### config.mk
export PLATFORM = asap7
export DESIGN_NAME = mem_access_stage
export DESIGN_NICKNAME = d
export VERILOG_FILES = /design/src/rtl/mem_access_stage_pkg.sv /design/src/rtl/mem_lane_align.sv /design/src/rtl/mem_access_stage.sv
export SDC_FILE = /design/constraint.sdc
export NUM_CORES = 1
export LEC_CHECK = 0
export BUFFER_PORTS_ARGS = -buffer_cell BUFx2_ASAP7_75t_R
export CAP_MARGIN = 5
export CORE_ASPECT_RATIO = 2
export CORE_MARGIN = 2.5
export CORE_UTILIZATION = 47
export CORNER = TC
export DETAILED_ROUTE_END_ITERATION = 10
export PLACE_DENSITY = 0.75
export SLEW_MARGIN = 25
export SYNTH_ARGS = -nofsm -noshare
export SYNTH_HDL_FRONTEND = slang
export SYNTH_SLANG_ARGS = --single-unit
### constraint.sdc
# times in ps, capacitances in fF
create_clock -name clk -period 450 [get_ports clk]
set_clock_uncertainty 20 [all_clocks]
set_input_delay 67.5 -clock clk [delete_from_list [all_inputs] [get_ports clk]]
set_output_delay 67.5 -clock clk [all_outputs]
set_load 1 [all_outputs]
### src/rtl/mem_access_stage_pkg.sv
// Shared types and control-bit indices for the MEM pipeline stage.
// Also holds the alignment rule used to suppress misaligned accesses.
package mem_access_stage_pkg;

   typedef enum logic [1:0] {
      IDLE = 2'd0,
      WAIT = 2'd1,
      DONE = 2'd2
   } mem_state_t;

   localparam int LD_LB  = 0;
   localparam int LD_LH  = 1;
   localparam int LD_LW  = 2;
   localparam int LD_LBU = 3;
   localparam int LD_LHU = 4;

   localparam int ST_SB = 0;
   localparam int ST_SH = 1;
   localparam int ST_SW = 2;

   function automatic logic is_misaligned(input logic [4:0] loadcntrl,
                                          input logic [2:0] storecntrl,
                                          input logic [1:0] addr_lo);
      logic half_op;
      logic word_op;
      half_op = loadcntrl[LD_LH] | loadcntrl[LD_LHU] | storecntrl[ST_SH];
      word_op = loadcntrl[LD_LW] | storecntrl[ST_SW];
      return (half_op & addr_lo[0]) | (word_op & (addr_lo != 2'b00));
   endfunction

endpackage

### src/rtl/mem_lane_align.sv
// Byte-lane steering for the data port: store byte enables / replicated write
// data, and load byte/half extraction with sign or zero extension.
module mem_lane_align
   import mem_access_stage_pkg::*;
(
   input  logic [1:0]  addr_lo,
   input  logic [4:0]  loadcntrl,
   input  logic [2:0]  storecntrl,
   input  logic [31:0] store_data,
   input  logic [31:0] rdata,
   output logic [3:0]  store_be,
   output logic [31:0] store_wdata,
   output logic [31:0] load_data
);

   logic [31:0] rdata_shift;
   logic [7:0]  ld_byte;
   logic [15:0] ld_half;

   always_comb begin
      store_be    = 4'b0000;
      store_wdata = store_data;
      if (storecntrl[ST_SB]) begin
         store_be    = 4'b0001 << addr_lo;
         store_wdata = {4{store_data[7:0]}};
      end else if (storecntrl[ST_SH]) begin
         store_be    = addr_lo[1] ? 4'b1100 : 4'b0011;
         store_wdata = {2{store_data[15:0]}};
      end else if (storecntrl[ST_SW]) begin
         store_be    = 4'b1111;
      end
   end

   assign rdata_shift = rdata >> {addr_lo, 3'b000};
   assign ld_byte     = rdata_shift[7:0];
   assign ld_half     = addr_lo[1] ? rdata[31:16] : rdata[15:0];

   always_comb begin
      load_data = 32'h0;
      if (loadcntrl[LD_LB])       load_data = {{24{ld_byte[7]}}, ld_byte};
      else if (loadcntrl[LD_LH])  load_data = {{16{ld_half[15]}}, ld_half};
      else if (loadcntrl[LD_LW])  load_data = rdata;
      else if (loadcntrl[LD_LBU]) load_data = {24'h0, ld_byte};
      else if (loadcntrl[LD_LHU]) load_data = {16'h0, ld_half};
   end

endmodule

### src/rtl/mem_access_stage.sv
// MEM pipeline stage: issues loads/stores to a variable-latency data port,
// stalls the pipe while waiting, and registers the MEM_WB writeback set.
//
// state | meaning
// IDLE  | issue this cycle's access; zero-wait acks complete here
// WAIT  | request held stable until ack or timeout
// DONE  | ack arrived under debug freeze; read data latched until dbg drops
module mem_access_stage
   import mem_access_stage_pkg::*;
#(
   parameter int TIMEOUT_CYCLES = 16
) (
   input  logic        clk,
   input  logic        Rst,
   input  logic        dbg,
   input  logic        EX_MEM_memread,
   input  logic        EX_MEM_memwrite,
   input  logic        EX_MEM_regwrite,
   input  logic [4:0]  EX_MEM_rd,
   input  logic [31:0] EX_MEM_alures,
   input  logic [31:0] EX_MEM_dout_rs2,
   input  logic [4:0]  EX_MEM_loadcntrl,
   input  logic [2:0]  EX_MEM_storecntrl,
   output logic        dmem_req,
   output logic        dmem_we,
   output logic [31:0] dmem_addr,
   output logic [3:0]  dmem_be,
   output logic [31:0] dmem_wdata,
   input  logic        dmem_ack,
   input  logic [31:0] dmem_rdata,
   output logic        mem_hold,
   output logic        MEM_WB_regwrite,
   output logic [4:0]  MEM_WB_rd,
   output logic [31:0] WB_res,
   output logic        mem_misalign,
   output logic        mem_bus_err
);

   localparam int CNT_W = $clog2(TIMEOUT_CYCLES);

   mem_state_t state_q, state_d;
   logic [CNT_W-1:0] cnt_q, cnt_d;

   logic        access, misalign, timeout, wb_update;
   logic        latch_req, latch_rdata;
   logic [3:0]  st_be;
   logic [31:0] st_wdata, ld_data, ld_rdata;

   logic        iss_we;
   logic [31:0] iss_addr, iss_wdata;
   logic [3:0]  iss_be;

   logic        req_we_q;
   logic [31:0] req_addr_q, req_wdata_q, rdata_q;
   logic [3:0]  req_be_q;

   assign access   = EX_MEM_memread | EX_MEM_memwrite;
   assign misalign = is_misaligned(EX_MEM_loadcntrl, EX_MEM_storecntrl, EX_MEM_alures[1:0]);

   assign iss_we    = EX_MEM_memwrite;
   assign iss_addr  = {EX_MEM_alures[31:2], 2'b00};
   assign iss_be    = EX_MEM_memwrite ? st_be : 4'b1111;
   assign iss_wdata = EX_MEM_memwrite ? st_wdata : 32'h0;

   // Once DONE, the port has moved on; extract from the captured word instead.
   assign ld_rdata = (state_q == DONE) ? rdata_q : dmem_rdata;

   mem_lane_align u_lane_align (
      .addr_lo     (EX_MEM_alures[1:0]),
      .loadcntrl   (EX_MEM_loadcntrl),
      .storecntrl  (EX_MEM_storecntrl),
      .store_data  (EX_MEM_dout_rs2),
      .rdata       (ld_rdata),
      .store_be    (st_be),
      .store_wdata (st_wdata),
      .load_data   (ld_data)
   );

   always_ff @(posedge clk) begin
      if (Rst) begin
         state_q <= IDLE;
         cnt_q   <= '0;
      end else begin
         state_q <= state_d;
         cnt_q   <= cnt_d;
      end
   end

   always_comb begin
      state_d     = state_q;
      cnt_d       = cnt_q;
      dmem_req    = 1'b0;
      dmem_we     = 1'b0;
      dmem_addr   = 32'h0;
      dmem_be     = 4'b0000;
      dmem_wdata  = 32'h0;
      mem_hold    = 1'b0;
      timeout     = 1'b0;
      latch_req   = 1'b0;
      latch_rdata = 1'b0;
      case (state_q)
         IDLE: begin
            dmem_req = access & ~misalign & ~dbg;
            if (dmem_req) begin
               dmem_we    = iss_we;
               dmem_addr  = iss_addr;
               dmem_be    = iss_be;
               dmem_wdata = iss_wdata;
               if (!dmem_ack) begin
                  mem_hold  = 1'b1;
                  latch_req = 1'b1;
                  cnt_d     = CNT_W'(TIMEOUT_CYCLES - 1);
                  state_d   = WAIT;
               end
            end
         end
         WAIT: begin
            dmem_req   = 1'b1;
            dmem_we    = req_we_q;
            dmem_addr  = req_addr_q;
            dmem_be    = req_be_q;
            dmem_wdata = req_wdata_q;
            if (dmem_ack) begin
               latch_rdata = dbg;
               state_d     = dbg ? DONE : IDLE;
            end else if (cnt_q == '0) begin
               timeout = 1'b1;
               state_d = IDLE;
            end else begin
               mem_hold = 1'b1;
               cnt_d    = cnt_q - CNT_W'(1);
            end
         end
         DONE: begin
            if (!dbg) state_d = IDLE;
         end
         default: state_d = IDLE;
      endcase
   end

   assign wb_update = ~dbg & ~mem_hold;

   always_ff @(posedge clk) begin
      if (Rst) begin
         req_we_q        <= 1'b0;
         req_addr_q      <= 32'h0;
         req_be_q        <= 4'b0000;
         req_wdata_q     <= 32'h0;
         rdata_q         <= 32'h0;
         MEM_WB_regwrite <= 1'b0;
         MEM_WB_rd       <= 5'd0;
         WB_res          <= 32'h0;
         mem_misalign    <= 1'b0;
         mem_bus_err     <= 1'b0;
      end else begin
         if (latch_req) begin
            req_we_q    <= iss_we;
            req_addr_q  <= iss_addr;
            req_be_q    <= iss_be;
            req_wdata_q <= iss_wdata;
         end
         if (latch_rdata) rdata_q <= dmem_rdata;
         mem_misalign <= wb_update & (state_q == IDLE) & access & misalign;
         mem_bus_err  <= timeout;
         if (wb_update) begin
            MEM_WB_rd       <= EX_MEM_rd;
            MEM_WB_regwrite <= EX_MEM_regwrite & ~misalign & ~timeout;
            WB_res          <= EX_MEM_memread ? ld_data : EX_MEM_alures;
         end
      end
   end

endmodule
==> summary.txt, run 1 <==
Pwr
  – Pwr per Cell Area: between 7000 and 8000 nW/um^2
  – Portion of total power attributed to combinational logic: 16.1%
  – Total Power: around 1100 uW
  – Relative contribution of sequential cells to total power: 36.7%
  – Internal: roughly 840 uW
  – Leakage power summed over all cells: 0.141 uW
  – Power share of the clock group: 47.2%
  – Proportion of total power due to net switching: approximately 25%
  – Max IR drop VDD: 3.08 mV
  – NetSw: 285 uW

STA
  – Maximum achievable frequency: 2280 MHz
  – Setup violations, final: 0
  – Final TNS setup: 0 ps
  – Unrepaired setup endpoints after global routing: no
  – Period Utilization, post-route: 97.4%
  – Max Transition Viols Final: 0
  – Slack of the critical path: approximately 12 ps
  – Crit path time final: 438 ps
  – Final hold violation count: 0
  – Worst-Margin Slew: between 150 and 200 ps
  – Worst slew margin relative to its limit: a little under half

Drt
  – DRC violations left: 0
  – Sum of routed wire length over all layers: 4040 um
  – Remaining antenna violation count: 0
  – Number of search-and-repair iterations in the first detailed-routing pass: 4
  – Final routed wire length divided by cell count: ~2.8 um
  – Ratio of routed vias to standard cells: 7.64
  – Routed vias: 11039
  – Drt first-iter violations: 440

Synth
  – Share of the synthesized area in the top cell type: 33.3%
  – Syn Std Cell Area: around 130 um^2
  – Synth async-reset ratio: 0%
  – Post-synthesis area per instance: 0.119 um^2
  – Synth Flop Type: DFFHQNx1
  – Netlist cell types: 36
  – Count leader, synth: INVx1
  – Yosys top cell by area: DFFHQNx1
  – Yosys warning count: 1
  – Main area contributors after synthesis: DFFHQNx1, OA211x2, AO32x1, NAND2x1, INVx1
  – Seq cells post-synth: 145
  – Cell count after synthesis: between 1000 and 1500
  – Sequential cell area fraction in the yosys report: 33.3%
  – Commonest cells in the synthesized netlist: INVx1, DFFHQNx1, OA211x2

Die
  – Effective utilization at floorplan: 47.8%
  – Height of the die: ~28 um
  – Top-Level Pins: 227
  – Die Footprint: 469 um^2
  – Die W: about 17 um
  – Area of the core: 265 um^2
  – # rows: 85

Clocking
  – Number of sinks handled by clock tree synthesis: 145
  – Number of H-tree levels: 4
  – Number of buffers created by CTS: 17
  – Number of setup buffers added after CTS: 0
  – CTS tree: done
  – Number of buffers on the longest clock path: 2
  – Insertion delay of the later-clocked pin in the worst-skew pair: 81 ps
  – Root buffer cell: BUFx8
  – Clock-pin slew on the worst setup and hold paths: 13 ps

GRT
  – Vias in the first global route: 10112
  – Largest net degree at the start of global routing: between 60 and 70
  – Sum of overflow across all layers after global routing: 0
  – Wire length of the first global-routing pass: 5870 um
  – Global-route usage over all layers: 10.1%

Cells and area
  – Area added between synthesis and finish: 20.6%
  – End-of-flow core utilization: between 50% and 60%
  – Net total in the final layout: 1378
  – Post-Layout Cell Count: approximately 1400
  – Number of antenna diodes: 0
  – Share of final-layout standard cells stronger than drive strength 1: 42.0%

Placement
  – Half-perimeter wire length after placement: 3130 um
  – Total placed cells including tap cells: 1385
  – Final GP Congestion: about 0.61
  – Placement-stage worst setup slack: 43.3 ps
  – Port Buffers: 224

Worst setup path
  – Arrival time of the worst setup path: 351 ps
  – Worst path required time: roughly 360 ps
  – Nature of the critical path endpoint: output port
  – Max FO, Critical Path: 57
  – Type of the worst setup path: flip-flop to output port
  – Kind of start point of the critical path: flip-flop

Outcome
  – Outcome: completed

Hold path
  – Min-Delay Path Class: primary input to flip-flop

Run
  – Number of maximum-capacitance violations: 0
[power groups by stage]
stage	combinational [uW]	clock (uW)	sequential [uW]
2_1_floorplan	123	0	422
3_3_place_gp	174	0	423
3_5_place_dp	175	0	423
4_1_cts	180	534	412
5_1_grt	188	546	413
6_report	181	529	412
[cell families after synthesis]
family	synth area share [%]
AO/OA/AOI/OAI	35.1
XOR/XNOR	0.126
buffers and inverters	12.1
flip-flops	33.3
other	0.0345
AND/OR/NAND/NOR	19.3
[critical path, cell delays in order, from the launching register on]
cell	delay (ps)
DFFHQNx1	60
INVx2	22
BUFx6f	29
NAND2x2	62
OAI22x1	22
BUFx2	26
[layout make-up]
class / instances / area, um^2
clock buffer: 26 / 7.26
sequential: 145 / 42.3
fill: 1453 / 112
timing repair buffer: 273 / 20.6
clock inverter: 6 / 1.01
tap: 170 / 4.96
inverter: 170 / 7.52
tie: 2 / 0.0875
multi-input combinational: 653 / 69.3
[path summary, 6_finish.rpt]
path                            depth (start not counted)                     from  slack, ps                      end
worst max-delay path                                    5  state_q[0]$_SDFFE_PP0P_         12               dmem_be[0]
worst min-delay path                                    2            dmem_rdata[2]          5  rdata_q[2]$_SDFFE_PP0P_
worst max register to register                          7  state_q[0]$_SDFFE_PP0P_         38  rdata_q[0]$_SDFFE_PP0P_
worst min register to register                          1  WB_res[22]$_SDFFE_PP0P_         32  WB_res[22]$_SDFFE_PP0P_
[flip-flops by register name, indices dropped and copies added, names as in the netlist]
signal / flops
state_q: 2
req_addr_q: 30
mem_misalign: 1
req_wdata_q: 32
req_we_q: 1
WB_res: 32
mem_bus_err: 1
rdata_q: 32
req_be_q: 4
cnt_q: 4
MEM_WB_rd: 5
MEM_WB_regwrite: 1
[cell usage in the layout, fill, tap and decap left out, drive strengths merged, types with 15 or more instances in the layout]
cell type  Yosys  final
AO21          77     77
AND2          34     34
AO32          85     85
OA211        105    105
AND3          22     22
INV          170    174
OR2           23     23
AO22          15     15
BUF           99    299
NAND2         89     89
OAI22         20     20
OA21          38     38
DFFHQN       145    145
OR3           64     64
NOR2          18     18
[per-layer routing]
layer | wire length [um] | GRT usage, %
M6 | 0 | 0
M4 | 551 | 5.57
M2 | 1230 | 18.0
M3 | 1970 | 20.8
M5 | 286 | 4.76
M7 | 0 | 0
[through the flow]
step	hold WS [ps]	cell area [um^2]
2_1_floorplan	30.4	127
3_3_place_gp	32.0	143
3_5_place_dp	32.6	143
4_1_cts	0.0352	153
5_1_grt	1.32	153
6_report	4.92	153
[repair_timing]
item                       in CTS  in global routing
pin swaps                       0                  0
hold endpoints to repair       25                  3
hold buffers                   25                  3
setup endpoints to repair      62                 27
resized for setup               3                  4
Power figures use the tool's default switching activity.
==> run 2: changes to the inputs <==
--- a/config.mk
+++ b/config.mk
@@ -9,10 +9,10 @@
 export CAP_MARGIN = 5
 export CORE_ASPECT_RATIO = 2
 export CORE_MARGIN = 2.5
-export CORE_UTILIZATION = 47
+export CORE_UTILIZATION = 35
 export CORNER = TC
 export DETAILED_ROUTE_END_ITERATION = 10
-export PLACE_DENSITY = 0.75
+export PLACE_DENSITY = 0.6
 export SLEW_MARGIN = 25
 export SYNTH_ARGS = -nofsm -noshare
 export SYNTH_HDL_FRONTEND = slang
==> run 2 against run 1 <==
  * Global-route usage down 1.7 points
  * First-iteration DRC count fell by 48%
  * Combinational power hardly changed
  * Design area is 1.0% higher
  * Critical path depth increased by 1
  * Via count is 0.73% higher
  * Sequential power about the same
  * Routed wire length grew 6.0%
  * Non-clock buffer count up 7
  * Register-to-register slack got worse by 9 ps
  * Flip-flop and latch count stayed put
  * Hold slack lost 0.68 ps
==> summary.txt, run 2 (synthesis gave the netlist of run 1 again) <==
Clocking
  – Root buffer cell: BUFx8
  – Number of H-tree levels: 4 (unchanged)
  – Number of buffers on the longest clock path: 2 (unchanged)
  – Clock-pin slew on the worst setup and hold paths: 13 ps (about the same)
  – Number of sinks handled by clock tree synthesis: 145 (unchanged)
  – Insertion delay of the later-clocked pin in the worst-skew pair: 81 ps (about the same)
  – CTS tree: done
  – Number of setup buffers added after CTS: 0 (unchanged)
  – Number of buffers created by CTS: 17 (unchanged)

GRT
  – Vias in the first global route: 10030 (-0.81%)
  – Global-route usage over all layers: 8.40% (-1.7 points)
  – Largest net degree at the start of global routing: 79 (+16%)
  – Wire length of the first global-routing pass: 6060 um (+3.3%)
  – Sum of overflow across all layers after global routing: 0 (unchanged)

Pwr
  – Leakage power summed over all cells: 0.143 uW (+1.1%)
  – Max IR drop VDD: 2.69 mV (-13%)
  – Pwr per Cell Area: 7510 nW/um^2 (+2.3%)
  – Total Power: 1160 uW (+3.4%)

STA
  – Maximum achievable frequency: 2290 MHz (+0.47%)
  – Final TNS setup: 0 ps (unchanged)
  – Slack of the critical path: 13.6 ps (+2.04 ps)
  – Max Transition Viols Final: 0 (unchanged)
  – Crit path time final: 436 ps (-2.04 ps)
  – Unrepaired setup endpoints after global routing: no
  – Worst slew margin relative to its limit: 46.1% (+1.1 points)
  – Worst-Margin Slew: 172 ps (-3.48 ps)
  – Final hold violation count: 0 (unchanged)
  – Period Utilization, post-route: 97.0% (-0.45 points)
  – Setup violations, final: 0 (unchanged)

Drt
  – Remaining antenna violation count: 0 (unchanged)
  – DR WL M3: 2120 um (+7.6%)
  – M4 routed wirelength: 520 um (-5.6%)
  – Routed vias: 11120 (+0.73%)
  – Length of routed wiring on M2: 1400 um (+13%)
  – Ratio of routed vias to standard cells: 7.52 (-1.5%)
  – Number of search-and-repair iterations in the first detailed-routing pass: 4 (unchanged)
  – DRC violations left: 0 (unchanged)
  – Sum of routed wire length over all layers: 4290 um (+6.0%)
  – Drt first-iter violations: 227 (-48%)
  – Final routed wire length divided by cell count: 2.90 um (+3.7%)

Worst setup path
  – Reg2Reg Launch Point: state_q[0]$_SDFFE_PP0P_
  – Worst-path cell with the longest stage delay: DFFHQNx2
  – Arrival time of the worst setup path: 349 ps (-2 ps)
  – Type of the worst setup path: flip-flop to output port
  – Max FO, Critical Path: 47 (-18%)
  – Cell class contributing the biggest share of worst-path delay: buffers and inverters
  – Cell-by-cell listing of the critical path: INVx3 -> OR3x1 -> NOR2x1 -> BUFx6f -> AO32x1 -> BUFx2
  – Crit path buffers/inverters: 3 (unchanged)
  – Worst path required time: 363 ps (about the same)
  – Kind of start point of the critical path: flip-flop
  – Start point of the critical path: state_q[1]$_SDFFE_PP0P_
  – Nature of the critical path endpoint: output port
  – Stage delay of the slowest cell on the critical path: 66 ps (+4 ps)

Die
  – # rows: 98 (+15%)
  – Die W: 18.5 um (+11%)
  – Effective utilization at floorplan: 35.8% (-12 points)
  – Top-Level Pins: 227 (unchanged)
  – Die Footprint: 589 um^2 (+26%)
  – Height of the die: 31.9 um (+13%)
  – Area of the core: 354 um^2 (+34%)

Placement
  – Port Buffers: 224 (unchanged)
  – Final GP Congestion: 0.594 (-3.2%)
  – Placement-stage worst setup slack: 28.3 ps (-15.1 ps)
  – Total placed cells including tap cells: 1411 (+1.9%)
  – Half-perimeter wire length after placement: 3370 um (+7.5%)

Hold path
  – Startpoint of the lowest-slack hold path: dmem_rdata[25]
  – Min-Delay Path Class: primary input to flip-flop

Cells and area
  – Most frequent cells in the layout: BUFx2, INVx1, DFFHQNx1
  – Post-Layout Cell Count: 1478 (+2.3%)
  – Most common cell after layout, fill and taps aside: BUFx2
  – Number of antenna diodes: 0 (unchanged)
  – End-of-flow core utilization: 43.6% (-14 points)
  – Share of final-layout standard cells stronger than drive strength 1: 42.2% (+0.24 points)
  – Registers with the highest flip-flop counts: WB_res: 32 flops, rdata_q: 32 flops, req_wdata_q: 32 flops
  – Area added between synthesis and finish: 21.9%
  – Net total in the final layout: 1385 (+0.51%)

Outcome
  – Outcome: completed

Run
  – Number of maximum-capacitance violations: 0 (unchanged)
-- run 2: changes by cell type in the layout (fill, tap and decap cells not counted), sizes merged --
cell / change
BUF: +8
CKINVDC: -1
-- run 2: worst paths after layout --
kind	cells past startpoint	endpoint	slack, ps
hold / removal	2	rdata_q[25]$_SDFFE_PP0P_	4
hold reg to reg	1	WB_res[25]$_SDFFE_PP0P_	32
setup / recovery	6	dmem_addr[13]	14
setup reg to reg	7	WB_res[30]$_SDFFE_PP0P_	29
-- run 2: layout make-up --
class                      instances  area [um^2]
fill                            1843          200
sequential                       145         42.3
tap                              196         5.72
clock buffer                      27         7.98
tie                                2       0.0875
timing repair buffer             280         21.1
multi-input combinational        653         69.2
inverter                         170         7.55
clock inverter                     5        0.685
-- run 2: timing repair --
action                                 4_1_cts  5_1_grt
hold buffers                                32        3
resized for setup                            3        5
setup endpoints to repair                   47       35
endpoints found under the hold margin       32        3
-- run 2: report_power, final --
part / internal [uW] / switching [uW] / leakage (uW)
registers: 406 / 6.83 / 0.0322
clock network: 383 / 183 / 0.0131
logic: 84.6 / 97.2 / 0.0974
total: 873 / 287 / 0.143
-- run 2: metrics by stage --
step                area (um^2)  hold slack (ps)
floorplan                   127             30.4
global placement            143             32.2
detailed placement          143             32.4
CTS                         154            0.216
global route                155           0.0980
finish                      155             4.24
-- run 2: layer usage --
metal	GRT usage [%]	up-vias	part of all wire (%)
M6	0	0	0
M1	-	4215	-
M4	4.95	142	12
M2	14.8	6051	33
M3	17.8	712	49
M7	0	-	0
M5	3.40	0	5.7
